## config.mk

```make
export PLATFORM = ihp-sg13g2
export DESIGN_NAME = sopc_run_ctrl
export DESIGN_NICKNAME = d
export VERILOG_FILES = /design/src/rtl/sopc_run_ctrl.sv
export SDC_FILE = /design/constraint.sdc
export NUM_CORES = 1
export LEC_CHECK = 0
export BUFFER_PORTS_ARGS = -buffer_cell sg13g2_buf_2
export CORE_MARGIN = 20
export CORE_UTILIZATION = 47
export CTS_CLUSTER_DIAMETER = 30
export DETAILED_ROUTE_END_ITERATION = 8
export PLACE_DENSITY = 0.69
export SLEW_MARGIN = 5
export SYNTH_ARGS = -nofsm -noshare
export SYNTH_HDL_FRONTEND = slang
export SYNTH_SLANG_ARGS = --single-unit
export TNS_END_PERCENT = 30
```

## constraint.sdc

```tcl
create_clock -name clk -period 1.66 [get_ports clk]
set_input_delay 0.415 -clock clk [delete_from_list [all_inputs] [get_ports clk]]
set_output_delay 0.415 -clock clk [all_outputs]
set_load 0.01 [all_outputs]
```

## src/rtl/sopc_run_ctrl.sv

```systemverilog
// Run controller for the minimal SOPC: sequences per-core reset release after a start
// request, bounds the run by a cycle budget and detects program halt from stalled PCs.
module sopc_run_ctrl #(
    parameter int NUM_CORES       = 2,
    parameter int PC_W            = 32,
    parameter int RST_HOLD_CYCLES = 10,
    parameter int STAGGER         = 2,
    parameter int RUN_CYCLES      = 50,
    parameter int STALL_LIMIT     = 4
) (
    input  logic                      clk,
    input  logic                      rst,
    input  logic                      start,
    input  logic [NUM_CORES*PC_W-1:0] pc_i,
    output logic [NUM_CORES-1:0]      core_rst_o,
    output logic                      run_o,
    output logic                      done_o,
    output logic                      timeout_o,
    output logic [31:0]               cycle_cnt_o,
    output logic [2:0]                state_o
);

    localparam logic [2:0] S_IDLE    = 3'd0;
    localparam logic [2:0] S_HOLD    = 3'd1;
    localparam logic [2:0] S_RUN     = 3'd2;
    localparam logic [2:0] S_HALTED  = 3'd3;
    localparam logic [2:0] S_TIMEOUT = 3'd4;

    localparam int              SW        = $clog2(STALL_LIMIT + 1);
    localparam logic [SW-1:0]   STALL_MAX = SW'(STALL_LIMIT);
    localparam logic [31:0]     HOLD_LAST = 32'(RST_HOLD_CYCLES - 1);
    localparam logic [31:0]     RUN_LAST  = (RUN_CYCLES == 0) ? 32'd0 : 32'(RUN_CYCLES - 1);

    logic [2:0]           state_q, state_d;
    logic [31:0]          hold_q, hold_d;
    logic [31:0]          cnt_q, cnt_d;
    logic                 done_q, done_d;
    logic                 tmo_q, tmo_d;
    logic                 run_q, run_d;
    logic [NUM_CORES-1:0] core_rst_q, core_rst_d;
    logic [NUM_CORES-1:0] seen_q, seen_d;
    logic [SW-1:0]        stall_q [NUM_CORES];
    logic [SW-1:0]        stall_d [NUM_CORES];
    logic [PC_W-1:0]      prev_q  [NUM_CORES];
    logic [PC_W-1:0]      prev_d  [NUM_CORES];

    logic all_stalled;
    logic halt_now;
    logic budget_hit;

    // Halt needs every core released and every stall counter pinned at the limit.
    always_comb begin
        all_stalled = 1'b1;
        for (int k = 0; k < NUM_CORES; k++) begin
            if (stall_q[k] != STALL_MAX) all_stalled = 1'b0;
        end
        halt_now   = (state_q == S_RUN) && (core_rst_q == '0) && all_stalled;
        budget_hit = (RUN_CYCLES != 0) && (cnt_q == RUN_LAST);
    end

    always_comb begin
        state_d = state_q;
        hold_d  = hold_q;
        cnt_d   = cnt_q;
        done_d  = done_q;
        tmo_d   = tmo_q;
        case (state_q)
            S_IDLE: begin
                if (start) begin
                    state_d = S_HOLD;
                    hold_d  = 32'd0;
                end
            end
            S_HOLD: begin
                if (hold_q == HOLD_LAST) begin
                    state_d = S_RUN;
                    cnt_d   = 32'd0;
                end else begin
                    hold_d = hold_q + 32'd1;
                end
            end
            S_RUN: begin
                if (halt_now) begin
                    state_d = S_HALTED;
                    done_d  = 1'b1;
                end else if (budget_hit) begin
                    state_d = S_TIMEOUT;
                    tmo_d   = 1'b1;
                end else if (cnt_q != 32'hFFFF_FFFF) begin
                    cnt_d = cnt_q + 32'd1;
                end
            end
            S_HALTED, S_TIMEOUT: begin
                if (start) begin
                    state_d = S_HOLD;
                    hold_d  = 32'd0;
                    cnt_d   = 32'd0;
                    done_d  = 1'b0;
                    tmo_d   = 1'b0;
                end
            end
            default: state_d = S_IDLE;
        endcase

        // Release schedule is a pure function of the next cycle count.
        run_d = (state_d == S_RUN);
        for (int k = 0; k < NUM_CORES; k++) begin
            core_rst_d[k] = !(run_d && (cnt_d >= 32'(k * STAGGER)));
        end
    end

    // A core's first released cycle only captures its PC; comparisons start one cycle later.
    always_comb begin
        for (int k = 0; k < NUM_CORES; k++) begin
            stall_d[k] = stall_q[k];
            prev_d[k]  = prev_q[k];
            seen_d[k]  = seen_q[k];
            if (state_q != S_RUN) begin
                stall_d[k] = '0;
                seen_d[k]  = 1'b0;
            end else if (!core_rst_q[k]) begin
                prev_d[k] = pc_i[k*PC_W +: PC_W];
                seen_d[k] = 1'b1;
                if (seen_q[k]) begin
                    if (pc_i[k*PC_W +: PC_W] == prev_q[k]) begin
                        if (stall_q[k] != STALL_MAX) stall_d[k] = stall_q[k] + SW'(1);
                    end else begin
                        stall_d[k] = '0;
                    end
                end
            end
        end
    end

    always_ff @(posedge clk or negedge rst) begin
        if (!rst) begin
            state_q    <= S_IDLE;
            hold_q     <= 32'd0;
            cnt_q      <= 32'd0;
            done_q     <= 1'b0;
            tmo_q      <= 1'b0;
            run_q      <= 1'b0;
            core_rst_q <= '1;
            seen_q     <= '0;
            for (int k = 0; k < NUM_CORES; k++) begin
                stall_q[k] <= '0;
                prev_q[k]  <= '0;
            end
        end else begin
            state_q    <= state_d;
            hold_q     <= hold_d;
            cnt_q      <= cnt_d;
            done_q     <= done_d;
            tmo_q      <= tmo_d;
            run_q      <= run_d;
            core_rst_q <= core_rst_d;
            seen_q     <= seen_d;
            for (int k = 0; k < NUM_CORES; k++) begin
                stall_q[k] <= stall_d[k];
                prev_q[k]  <= prev_d[k];
            end
        end
    end

    assign core_rst_o  = core_rst_q;
    assign run_o       = run_q;
    assign done_o      = done_q;
    assign timeout_o   = tmo_q;
    assign cycle_cnt_o = cnt_q;
    assign state_o     = state_q;

endmodule
```

==> impl_table.tex, run 1 <==
\begin{tabular}{lr}
\hline
Metric & Value \\
\hline
\multicolumn{2}{l}{\textbf{Critical path}} \\
\quad Slack of the worst reg-to-reg path & -240 ps \\
\quad Slowest cell delay on critical path & $\sim$200 ps \\
\quad CP Buf/Inv Count & 3 \\
\quad Required time of the critical path & 1900 ps \\
\quad Number of stages on the worst setup path & 12 \\
\quad List of cells traversed by the critical path & buf\_1, and4\_1, buf\_1, nand2\_2, a21o\_1, buf\_2, o21ai\_1, a22oi\_1, nor4\_2, nand4\_1, nor4\_2, a21oi\_1 \\
\quad CP top delay family & simple AND/OR/NAND/NOR gates \\
\quad Capture instance of the worst register-to-register path & core\_rst\_o[1] \\
\quad Category of the worst setup path launch point & register \\
\quad Startpoint of the most critical setup path & cycle\_cnt\_o[2] \\
\quad Setup Crit Path Kind & reg2reg \\
\quad Endpoint class of the critical path & register \\
\quad Data arrival time at the worst-slack endpoint & 2130 ps \\
\quad CP Max Fanout & 4 \\
\quad Capturing element of the worst setup path & core\_rst\_o[1] \\
\quad Slowest CP cell & dfrbpq\_1 \\
\quad Length in cells of the worst reg-to-reg path & 12 \\
\quad Source of the worst register-to-register timing path & cycle\_cnt\_o[2] \\
\multicolumn{2}{l}{\textbf{Die}} \\
\quad Core region area & 0.0310 sq mm \\
\quad Overall die area & approximately 0.048 sq mm \\
\quad Count of pins on the block boundary & between 100 and 150 \\
\quad Number of rows in the core area & 46 \\
\quad Number of tapcells & 0 \\
\quad Die Wd & 219 um \\
\quad Starting density of the core & 48.5\% \\
\quad Die Height & 219 um \\
\multicolumn{2}{l}{\textbf{GRT}} \\
\quad Antenna violations before repair & 0 \\
\quad Layer carrying the most global-route usage & Metal2 \\
\quad Global-route track usage on Metal2 & 21.4\% \\
\quad Total track usage & $\sim$9.1\% \\
\quad Largest net degree at the start of global routing & 17 \\
\quad Wire length of the first global-routing pass & between 50000 and 60000 um \\
\quad Total congestion overflow after global routing & 0 \\
\quad Grt Metal3 use & 15.5\% \\
\quad Number of global-route vias before repair & roughly 8000 \\
\quad Metal4 track utilization from global routing & 0.0552\% \\
\multicolumn{2}{l}{\textbf{Clocking}} \\
\quad Clock latency of the later-clocked register in the worst-skew pair & 380 ps \\
\quad CTS HTree Levels & 5 \\
\quad Number of buffers created by CTS & 49 \\
\quad Root buffer cell & buf\_8 \\
\quad Clock Sink Count & 144 \\
\quad Hold-fix buffers, CTS & 0 \\
\quad Clk slew on worst S/H paths & 30 ps \\
\quad Largest buffer count on any clock path & 3 \\
\quad TritonCTS clock tree & done \\
\multicolumn{2}{l}{\textbf{Flow run}} \\
\quad Max-capacitance violation count & 0 \\
\multicolumn{2}{l}{\textbf{Synth}} \\
\quad Multiplexer share of the synthesized area & 8.22\% \\
\quad Sequential share of the synthesized area & 47.0\% \\
\quad Count of state elements after synthesis & 144 \\
\quad Simple-gate share of the synthesized area & 20.7\% \\
\quad Syn Std Cell Area & 0.0150 sq mm \\
\quad Cell count after synthesis & about 900 \\
\quad Net Count, Synth & 946 \\
\quad Largest family of logic cells by synthesized area & simple AND/OR/NAND/NOR gates \\
\quad Avg Cell Area, Syn & 17.1 sq um \\
\quad Count of warnings emitted by yosys & 1 \\
\quad Compound-gate portion of the synthesized area & 9.32\% \\
\quad Post-synthesis xor/xnor area fraction & 7.64\% \\
\quad Synth unique cells & 32 \\
\multicolumn{2}{l}{\textbf{Finish}} \\
\quad Antenna diodes & 0 \\
\quad Fraction of layout instances using a drive strength above 1 & slightly below 20\% \\
\quad Fillers & 1594 \\
\quad Area of the multi-input gates & slightly above 0.007 sq mm \\
\quad Combined flip-flop and latch cell area & 0.00707 sq mm \\
\quad Total Nets Final & 1357 \\
\quad Most frequent standard cell in the layout excluding fill and tap cells & buf\_1 \\
\quad Core Util, Final & 63.4\% \\
\quad Number of standard cells in the final layout excluding fillers & 1304 \\
\quad Area overhead of the layout relative to synthesis & 30.7\% \\
\quad Highest-count cells in the layout ignoring fill and taps & 269 x buf\_1, 143 x buf\_2, 134 x dfrbpq\_1 \\
\multicolumn{2}{l}{\textbf{Routing}} \\
\quad Number of routed nets with antenna violations & 0 \\
\quad Total wire length after detailed routing & 33200 um \\
\quad Per-cell routed wire length & 25.4 um \\
\quad 1st-iter DRT viols & 341 \\
\quad Number of iterations in the first detailed-routing pass & 5 \\
\quad Residual DRC & 0 \\
\quad Vias per cell & approximately 6 \\
\quad Count of vias placed by the detailed router & 7723 \\
\multicolumn{2}{l}{\textbf{Timing}} \\
\quad Endpoints failing hold & 0 \\
\quad Tightest Pin Transition & 254 ps \\
\quad Max-fanout violation count & 1 \\
\quad Fin worst setup slack & -238 ps \\
\quad Final Skew & approximately 26 ps \\
\quad Final min period & 1900 ps \\
\quad Total setup violations reported at the end of the flow & 1 \\
\quad Period utilization & 114\% \\
\quad Slew Viols, Final & 0 \\
\quad Max-Slew Margin vs Limit & 89.9\% \\
\quad F\_max & about 530 MHz \\
\quad Setup repair after global routing missed its margin & true \\
\quad Worst hold slack & 234 ps \\
\multicolumn{2}{l}{\textbf{Power}} \\
\quad Leakage power figure & between 0.8 and 0.9 uW \\
\quad Power density normalized to cell area & $\sim$640 mW/mm\^{}2 \\
\quad Worst IR Drop VDD & around 0.016 V \\
\multicolumn{2}{l}{\textbf{Placed design}} \\
\quad Total half-perimeter wirelength after legalization and detailed placement & 26100 um \\
\quad \# port buffers & between 100 and 150 \\
\quad Routability Congestion & roughly 0.53 \\
\quad Cells after DPL & 1224 \\
\multicolumn{2}{l}{\textbf{Worst hold path}} \\
\quad Type of the most critical hold path & in2reg \\
\multicolumn{2}{l}{\textbf{Run status}} \\
\quad Failing checks & max-fanout violations, negative setup slack \\
\quad Status & finished with violations \\
\hline
\end{tabular}
==> sequential cells by signal (all words and copies together) (netlist names) <==
name         count
hold_q          32
stall_q          6
cycle_cnt_o     32
core_rst_o       2
state_o          3
seen_q           2
run_o            1
timeout_o        1
done_o           1
prev_q          64
==> Yosys cell counts <==
cell type | count | area share (%)
nor3_1 | 11 | 0.66
nor2b_1 | 9 | 0.54
buf_8 | 10 | 1.6
nand2b_1 | 17 | 1.0
a21oi_1 | 33 | 2.0
or3_1 | 3 | 0.25
nor2_1 | 57 | 2.8
xnor2_1 | 64 | 6.2
nor4_1 | 29 | 2.1
and3_1 | 11 | 0.93
buf_1 | 31 | 1.5
nand3_1 | 38 | 2.3
inv_1 | 50 | 1.8
nor3_2 | 3 | 0.33
o21ai_1 | 66 | 4.0
nor4_2 | 5 | 0.73
nand3b_1 | 4 | 0.34
and2_1 | 20 | 1.2
a21o_1 | 16 | 1.4
buf_4 | 11 | 1.1
and4_1 | 5 | 0.48
nand2_1 | 57 | 2.8
a21oi_2 | 3 | 0.29
or2_1 | 7 | 0.42
buf_2 | 20 | 1.2
mux2_1 | 68 | 8.2
xor2_1 | 15 | 1.5
nand4_1 | 46 | 3.3
a22oi_1 | 14 | 1.0
a221oi_1 | 7 | 0.68
or4_1 | 5 | 0.48
dfrbpq_1 | 144 | 47
==> layout make-up <==
class,instances,area share [%]
flip-flops and latches,144,36.0
clock buffers,49,7.67
multi-input cells,613,36.0
clock inverters,16,0.444
repair buffers,432,18.5
inverters,50,1.39
==> worst reg2reg max path: cells and delay by family (launching register included) <==
kind	cells	stage delay (ps)
AO/OA/AOI/OAI	4	540
AND/OR/NAND/NOR	5	730
flip-flops	1	200
buffers and inverters	3	290
==> through the flow <==
stage	setup WS [ps]	power, uW	setup TNS, ps	cell area [sq um]
after global routing	-389	13100	-1260	19600
final	-238	12600	-238	19600
after floorplan	-105	7080	-131	15000
after global placement	-263	8170	-867	17600
after detailed placement	-290	8210	-1090	17600
after CTS	-156	12400	-163	19300
==> power breakdown <==
| part | internal, uW | switching [uW] | total, uW |
|---|---|---|---|
| Clock | 2890 | 1260 | 4140 |
| Sequential | 5310 | 217 | 5520 |
| Combinational | 1290 | 1650 | 2940 |
==> logic make-up after synthesis <==
logic type | Yosys count
AO/OA/AOI/OAI | 139
XOR/XNOR | 79
buffers and inverters | 122
flip-flops | 144
multiplexers | 68
AND/OR/NAND/NOR | 327
==> worst min path at each step <==
stage,startpoint,end,cells past startpoint
global route,pc_i[51],prev_q[19],2
CTS,pc_i[51],prev_q[19],2
floorplan,hold_q[22],hold_q[22],1
detailed placement,timeout_o,timeout_o,2
finish,pc_i[51],prev_q[19],2
global placement,timeout_o,timeout_o,2
==> per-layer routing <==
layer	vias to the layer above	part of all wire (%)	wire, um
Metal1	4035	-	-
Metal2	3472	50	16500
Metal3	208	47	15500
Metal4	8	3.5	1160
Metal5	-	0.15	51
==> what timing repair did <==
action	4_1_cts	5_1_grt
setup buffers	4	11
endpoints found under the setup margin	21	34
pin swaps	17	14
resized for setup	18	42
Note: power is estimated with default switching activity, not from simulation.
==> run 2, diff against run 1 <==
--- a/config.mk
+++ b/config.mk
@@ -10,7 +10,8 @@
 export CORE_UTILIZATION = 47
 export CTS_CLUSTER_DIAMETER = 30
 export DETAILED_ROUTE_END_ITERATION = 8
-export PLACE_DENSITY = 0.69
+export PLACE_DENSITY = 0.67
+export RECOVER_POWER = 100
 export SLEW_MARGIN = 5
 export SYNTH_ARGS = -nofsm -noshare
 export SYNTH_HDL_FRONTEND = slang
==> constraint.sdc (replaced) <==
create_clock -name clk -period 2.3 [get_ports clk]
set_input_delay 0.575 -clock clk [delete_from_list [all_inputs] [get_ports clk]]
set_output_delay 0.575 -clock clk [all_outputs]
set_load 0.01 [all_outputs]
==> run 2 against run 1 <==
The run ends with max-fanout violations unresolved. Via count is 9.0% lower. Clock-buffer cell count stayed put. Flip-flop and latch count stayed put. Global-route usage is 0.24 points lower. Combinational power is 48% lower. Power is 32% lower. Final cell count is 16% lower. Critical path depth is 2 lower. Critical endpoint unchanged. Largest power group unchanged.
==> impl_table.tex, run 2 (same netlist as run 1, synthesis figures left out) <==
\begin{tabular}{lr}
\hline
Metric & Value \\
\hline
\multicolumn{2}{l}{\textbf{Run status}} \\
\quad Status & finished with violations \\
\quad Failing checks & max-fanout violations \\
\multicolumn{2}{l}{\textbf{Clocking}} \\
\quad Clk slew on worst S/H paths & 30 ps \\
\quad Root buffer cell & buf\_8 \\
\quad Post-CTS setup buffer count & 0 \\
\quad Clock Sink Count & approximately 140 \\
\quad Largest buffer count on any clock path & 3 \\
\quad Hold-fix buffers, CTS & 0 \\
\quad Clock latency of the later-clocked register in the worst-skew pair & 370 ps \\
\quad CTS HTree Levels & 5 \\
\quad Number of buffers created by CTS & roughly 50 \\
\quad TritonCTS clock tree & done \\
\quad Post\_cts resized & 0 \\
\multicolumn{2}{l}{\textbf{Finish}} \\
\quad Area overhead of the layout relative to synthesis & 16.6\% \\
\quad Antenna diodes & 0 \\
\quad Area of the multi-input gates & 0.00688 sq mm \\
\quad Highest-count cells in the layout ignoring fill and taps & 149 x buf\_1, 144 x dfrbpq\_1, 69 x buf\_2 \\
\quad Fillers & about 1700 \\
\quad Core Util, Final & 56.5\% \\
\quad Total Nets Final & 1143 \\
\quad Number of flip-flops under the largest register name & 64 \\
\quad Most frequent standard cell in the layout excluding fill and tap cells & buf\_1 \\
\quad Fraction of layout instances using a drive strength above 1 & between 10\% and 20\% \\
\quad Register containing the most flip-flops in the final layout & prev\_q \\
\quad Combined flip-flop and latch cell area & 0.00705 sq mm \\
\multicolumn{2}{l}{\textbf{Routing}} \\
\quad Number of routed nets with antenna violations & 0 \\
\quad Count of vias placed by the detailed router & 7026 \\
\quad Per-cell routed wire length & 29.1 um \\
\quad Number of iterations in the first detailed-routing pass & 4 \\
\quad Metal3 layer wire length in the routed design & 14700 um \\
\quad Residual DRC & 0 \\
\quad 1st-iter DRT viols & 400 \\
\quad Total wire length after detailed routing & 31700 um \\
\quad Routed Metal2 length & 16100 um \\
\quad Routed length on Metal4 & $\sim$940 um \\
\quad Vias per cell & 6.45 \\
\multicolumn{2}{l}{\textbf{Timing}} \\
\quad Max-fanout violation count & 1 \\
\quad Endpoints failing hold & 0 \\
\quad Slew Viols, Final & 0 \\
\quad Setup repair after global routing missed its margin & false \\
\quad Total negative slack & 0 ps \\
\quad Period utilization & 91.2\% \\
\quad Final Skew & 7.82 ps \\
\quad Tightest Pin Transition & 554 ps \\
\quad Fin worst setup slack & 202 ps \\
\quad F\_max & 477 MHz \\
\quad Total setup violations reported at the end of the flow & 0 \\
\quad Final min period & 2100 ps \\
\quad Max-Slew Margin vs Limit & 77.9\% \\
\multicolumn{2}{l}{\textbf{Die}} \\
\quad Die Height & 219 um \\
\quad Number of rows in the core area & 46 \\
\quad Overall die area & 0.0478 sq mm \\
\quad Core region area & 0.0310 sq mm \\
\quad Die Wd & between 200 and 250 um \\
\quad Count of pins on the block boundary & 107 \\
\quad Starting density of the core & 48.5\% \\
\quad Number of tapcells & 0 \\
\multicolumn{2}{l}{\textbf{Power}} \\
\quad Power density normalized to cell area & 491 mW/mm\^{}2 \\
\quad Clock share of power & 35.0\% \\
\quad Worst IR Drop VDD & 0.0113 V \\
\quad Leakage power figure & 0.942 uW \\
\quad Internal power contribution & approximately 6500 uW \\
\quad Sequential fraction of design power & 47.4\% \\
\quad Psw & 2120 uW \\
\quad Proportion of power drawn by combinational gates & 17.6\% \\
\quad Net switching fraction of the power & 24.7\% \\
\multicolumn{2}{l}{\textbf{Critical path}} \\
\quad CP Buf/Inv Count & 1 \\
\quad List of cells traversed by the critical path & nand4\_1, or4\_1, a21o\_1, buf\_1, or2\_1, a221oi\_1, nand4\_1, or4\_1, nor4\_2, a21oi\_1 \\
\quad Slack of the worst reg-to-reg path & just over 200 ps \\
\quad Data arrival time at the worst-slack endpoint & 2340 ps \\
\quad CP top delay family & simple AND/OR/NAND/NOR gates \\
\quad Length in cells of the worst reg-to-reg path & 10 \\
\quad Slowest cell delay on critical path & approximately 270 ps \\
\quad Source of the worst register-to-register timing path & cycle\_cnt\_o[6] \\
\quad CP Max Fanout & 7 \\
\quad Category of the worst setup path launch point & register \\
\quad Setup Crit Path Kind & reg2reg \\
\quad Endpoint class of the critical path & register \\
\quad Capture instance of the worst register-to-register path & core\_rst\_o[1] \\
\quad Required time of the critical path & between 2000 and 3000 ps \\
\quad Slowest CP cell & or4\_1 \\
\multicolumn{2}{l}{\textbf{GRT}} \\
\quad Total track usage & 8.84\% \\
\quad Wire length of the first global-routing pass & 49200 um \\
\quad Antenna violations before repair & 0 \\
\quad Largest net degree at the start of global routing & 17 \\
\quad Total congestion overflow after global routing & 0 \\
\quad Number of global-route vias before repair & approximately 7300 \\
\multicolumn{2}{l}{\textbf{Worst hold path}} \\
\quad Worst Hold Path EP & timeout\_o \\
\quad Cell depth of the worst hold path & 2 \\
\quad Worst hold path startpoint & timeout\_o \\
\quad Type of the most critical hold path & reg2reg \\
\multicolumn{2}{l}{\textbf{Placed design}} \\
\quad Total half-perimeter wirelength after legalization and detailed placement & 24600 um \\
\quad \# port buffers & about 110 \\
\quad Pre-CTS setup slack & 190 ps \\
\quad Routability Congestion & 0.535 \\
\multicolumn{2}{l}{\textbf{Flow run}} \\
\quad Max-capacitance violation count & 0 \\
\hline
\end{tabular}
## run 2: worst max path at each step
stage	from	to	slack, ps	cells after the start
floorplan	start	core_rst_o[1]	380	12
global placement	start	core_rst_o[1]	230	12
detailed placement	start	core_rst_o[1]	190	12
CTS	hold_q[13]	core_rst_o[1]	220	11
global route	hold_q[13]	core_rst_o[1]	3	12
finish	cycle_cnt_o[6]	core_rst_o[1]	200	10
## run 2: metal layers
layer	share of wire, %	global-route usage [%]
Metal2	51	21.6
Metal3	46	14.4
Metal4	3.0	0.129
Metal5	0	0
## run 2: per-stage QoR
step,instances,total power [uW],instance area [sq um],hold slack [ps]
CTS,1090,8680,17600,310
global route,1090,8970,17500,335
floorplan,879,5110,15000,280
global placement,1025,5640,16000,310
detailed placement,1025,5640,16000,301
finish,1090,8600,17500,304
## run 2: power by group through the flow
stage / Sequential, uW / Combinational [uW] / Clock, uW
after floorplan: 4040 / 1070 / 0
after global placement: 4090 / 1550 / 0
after detailed placement: 4100 / 1550 / 0
after CTS: 4070 / 1570 / 3040
after global routing: 4110 / 1710 / 3150
final: 4070 / 1520 / 3010
## run 2: tightest hold or removal path: cells and delay by family (launching register included)
kind | cells | cell delay (ps)
AO/OA/AOI/OAI | 1 | 50
flip-flops | 1 | 180
buffers and inverters | 1 | 30
## run 2: area by class of cell
class	count	share of cell area [%]
clock buffer	49	8.59
sequential	144	40.3
multi-input combinational	613	39.3
clock inverter	16	0.498
inverter	50	1.55
timing repair buffer	218	9.75
==> run 3, diff against run 2 <==
--- a/config.mk
+++ b/config.mk
@@ -7,11 +7,12 @@
 export LEC_CHECK = 0
 export BUFFER_PORTS_ARGS = -buffer_cell sg13g2_buf_2
 export CORE_MARGIN = 20
-export CORE_UTILIZATION = 47
+export CORE_UTILIZATION = 50
 export CTS_CLUSTER_DIAMETER = 30
 export DETAILED_ROUTE_END_ITERATION = 8
-export PLACE_DENSITY = 0.67
+export PLACE_DENSITY = 0.7
 export RECOVER_POWER = 100
+export REMOVE_ABC_BUFFERS = 1
 export SLEW_MARGIN = 5
 export SYNTH_ARGS = -nofsm -noshare
 export SYNTH_HDL_FRONTEND = slang
==> run 3 against run 2 <==
The flow still finishes with violations (max-fanout violations). Clock-buffer cell count stayed put. Register-to-register slack worse by 30 ps. Global-route usage hardly changed. Clock power is 1% lower. Die area is 4.9% lower. Via count is 1.8% lower. Flip-flop and latch count stayed put. Clock skew is 1.1 ps lower. First-iteration DRC count is 8.5% lower. Combinational power is 9% lower. Final cell count is 2.8% lower. Worst setup slack worse by 32 ps. Largest power group unchanged.
==> impl_table.tex, run 3 (same netlist as run 1, synthesis figures left out) <==
\begin{tabular}{lr}
\hline
Metric & Value \\
\hline
\multicolumn{2}{l}{\textbf{Routing}} \\
\quad Count of vias placed by the detailed router & just under 7000 \\
\quad Vias per cell & 6.51 \\
\quad Number of iterations in the first detailed-routing pass & 4 \\
\quad 1st-iter DRT viols & 366 \\
\quad Number of routed nets with antenna violations & 0 \\
\quad Total wire length after detailed routing & 30000 um \\
\quad Per-cell routed wire length & 28.3 um \\
\quad Residual DRC & 0 \\
\multicolumn{2}{l}{\textbf{Clocking}} \\
\quad Largest buffer count on any clock path & 3 \\
\quad Number of buffers created by CTS & 49 \\
\quad CTS HTree Levels & 5 \\
\quad Clk slew on worst S/H paths & 30 ps \\
\quad TritonCTS clock tree & done \\
\quad Hold-fix buffers, CTS & 0 \\
\quad Clock Sink Count & about 140 \\
\quad Clock latency of the later-clocked register in the worst-skew pair & $\sim$370 ps \\
\quad Root buffer cell & buf\_8 \\
\multicolumn{2}{l}{\textbf{Critical path}} \\
\quad CP Max Fanout & 8 \\
\quad Endpoint class of the critical path & register \\
\quad Data arrival time at the worst-slack endpoint & roughly 2400 ps \\
\quad Category of the worst setup path launch point & register \\
\quad Setup Crit Path Kind & reg2reg \\
\quad Required time of the critical path & 2540 ps \\
\multicolumn{2}{l}{\textbf{Finish}} \\
\quad Core Util, Final & 58.6\% \\
\quad Register containing the most flip-flops in the final layout & prev\_q \\
\quad Most frequent standard cell in the layout excluding fill and tap cells & dfrbpq\_1 \\
\quad Antenna diodes & 0 \\
\quad Fillers & approximately 1600 \\
\quad Finished Cell Area & $\sim$0.017 sq mm \\
\quad Number of flip-flops under the largest register name & 64 \\
\quad Fraction of layout instances using a drive strength above 1 & 11.4\% \\
\quad Highest-count cells in the layout ignoring fill and taps & 144 x dfrbpq\_1, 120 x buf\_1, 68 x mux2\_1 \\
\quad Total Nets Final & $\sim$1100 \\
\quad Area of the multi-input gates & around 0.0068 sq mm \\
\quad Area overhead of the layout relative to synthesis & 14.8\% \\
\quad Combined flip-flop and latch cell area & 0.00705 sq mm \\
\multicolumn{2}{l}{\textbf{Placed design}} \\
\quad Routability Congestion & 0.521 \\
\quad Total half-perimeter wirelength after legalization and detailed placement & 23100 um \\
\quad Pre-CTS setup slack & 91.2 ps \\
\quad Cell area after placement & 0.0157 sq mm \\
\quad \# port buffers & 106 \\
\multicolumn{2}{l}{\textbf{Die}} \\
\quad Overall die area & 0.0455 sq mm \\
\quad Number of rows in the core area & 45 \\
\quad Core region area & just under 0.03 sq mm \\
\quad Number of tapcells & 0 \\
\quad Die Height & 213 um \\
\quad Starting density of the core & 51.1\% \\
\quad Die Wd & 213 um \\
\quad Count of pins on the block boundary & approximately 110 \\
\multicolumn{2}{l}{\textbf{Power}} \\
\quad Worst IR Drop VDD & 0.0145 V \\
\quad Power after layout & about 8500 uW \\
\quad Leakage power figure & around 0.87 uW \\
\quad Power density normalized to cell area & 492 mW/mm\^{}2 \\
\multicolumn{2}{l}{\textbf{Timing}} \\
\quad Final Skew & between 6 and 7 ps \\
\quad Tightest Pin Transition & roughly 520 ps \\
\quad Final min period & between 2000 and 2500 ps \\
\quad Endpoints failing hold & 0 \\
\quad Total setup violations reported at the end of the flow & 0 \\
\quad Max-Slew Margin vs Limit & between 70\% and 80\% \\
\quad Max-fanout violation count & 1 \\
\quad Setup repair after global routing missed its margin & false \\
\quad F\_max & approximately 470 MHz \\
\quad Fin worst setup slack & $\sim$170 ps \\
\quad Period utilization & 92.6\% \\
\quad Slew Viols, Final & 0 \\
\multicolumn{2}{l}{\textbf{Run status}} \\
\quad Failing checks & max-fanout violations \\
\quad Status & finished with violations \\
\multicolumn{2}{l}{\textbf{GRT}} \\
\quad Number of global-route vias before repair & 7137 \\
\quad Total track usage & 8.87\% \\
\quad Total congestion overflow after global routing & 0 \\
\quad Wire length of the first global-routing pass & 46800 um \\
\quad Largest net degree at the start of global routing & 17 \\
\quad Antenna violations before repair & 0 \\
\multicolumn{2}{l}{\textbf{Flow run}} \\
\quad Max-capacitance violation count & 0 \\
\multicolumn{2}{l}{\textbf{Worst hold path}} \\
\quad Type of the most critical hold path & reg2reg \\
\hline
\end{tabular}
[run 3: cell count changes in the layout (fill, tap and decap cells not counted)]
cell,previous run,this run
a21oi_1,33,34
a21oi_2,3,2
buf_1,149,120
buf_2,69,67
nor3_1,11,13
nor3_2,3,1
nor4_1,29,32
nor4_2,5,2
[run 3: area by class of cell]
cell class / count / area share (%)
flip-flops and latches: 144 / 41.0
multi-input cells: 613 / 39.6
clock buffers: 49 / 8.73
repair buffers: 187 / 8.59
inverters: 50 / 1.58
clock inverters: 16 / 0.506
[run 3: what timing repair did]
action | 4_1_cts | 5_1_grt
setup endpoints to repair | 0 | 1
setup buffers | 0 | 3
resized for setup | 0 | 0
[run 3: critical path, stage by stage, from the launching register on]
cell      delay (ps)
dfrbpq_1         270
nand4_1          220
or4_1            270
a21o_1           220
nor4_1           270
nand3b_1         140
nand4_1          170
or4_1            200
nor4_1           140
a21oi_1           90
[run 3: per-stage QoR]
stage               hold WS, ps  setup TNS [ps]  instances
finish                      310               0       1059
floorplan                   280          -16220        807
global placement            303               0        991
global route                335               0       1059
CTS                         310               0       1056
detailed placement          301               0        991
[run 3: power breakdown]
part	switching (uW)	internal, uW
clock	888	2080
combinational	866	529
sequential	288	3820
total	2040	6430
[run 3: path summary, 6_finish.rpt]
path	startpoint	to	cells past startpoint	slack, ps
setup / recovery	cycle_cnt_o[9]	core_rst_o[1]	9	170
hold / removal	timeout_o	timeout_o	2	310
setup reg to reg	cycle_cnt_o[9]	core_rst_o[1]	9	170
hold reg to reg	timeout_o	timeout_o	2	310
max in group asynchronous	rst	prev_q[8]	4	1140
min in group asynchronous	rst	cycle_cnt_o[10]	1	610
[run 3: layer usage]
layer   wire [um]  vias up  GRT usage (%)  share of wire [%]
Metal2      14700     3179           21.3                 49
Metal1          -     3519              -                  -
Metal3      14200      192           14.8                 47
Metal4       1010        8         0.0393                3.4
Metal5         58        -              0               0.19
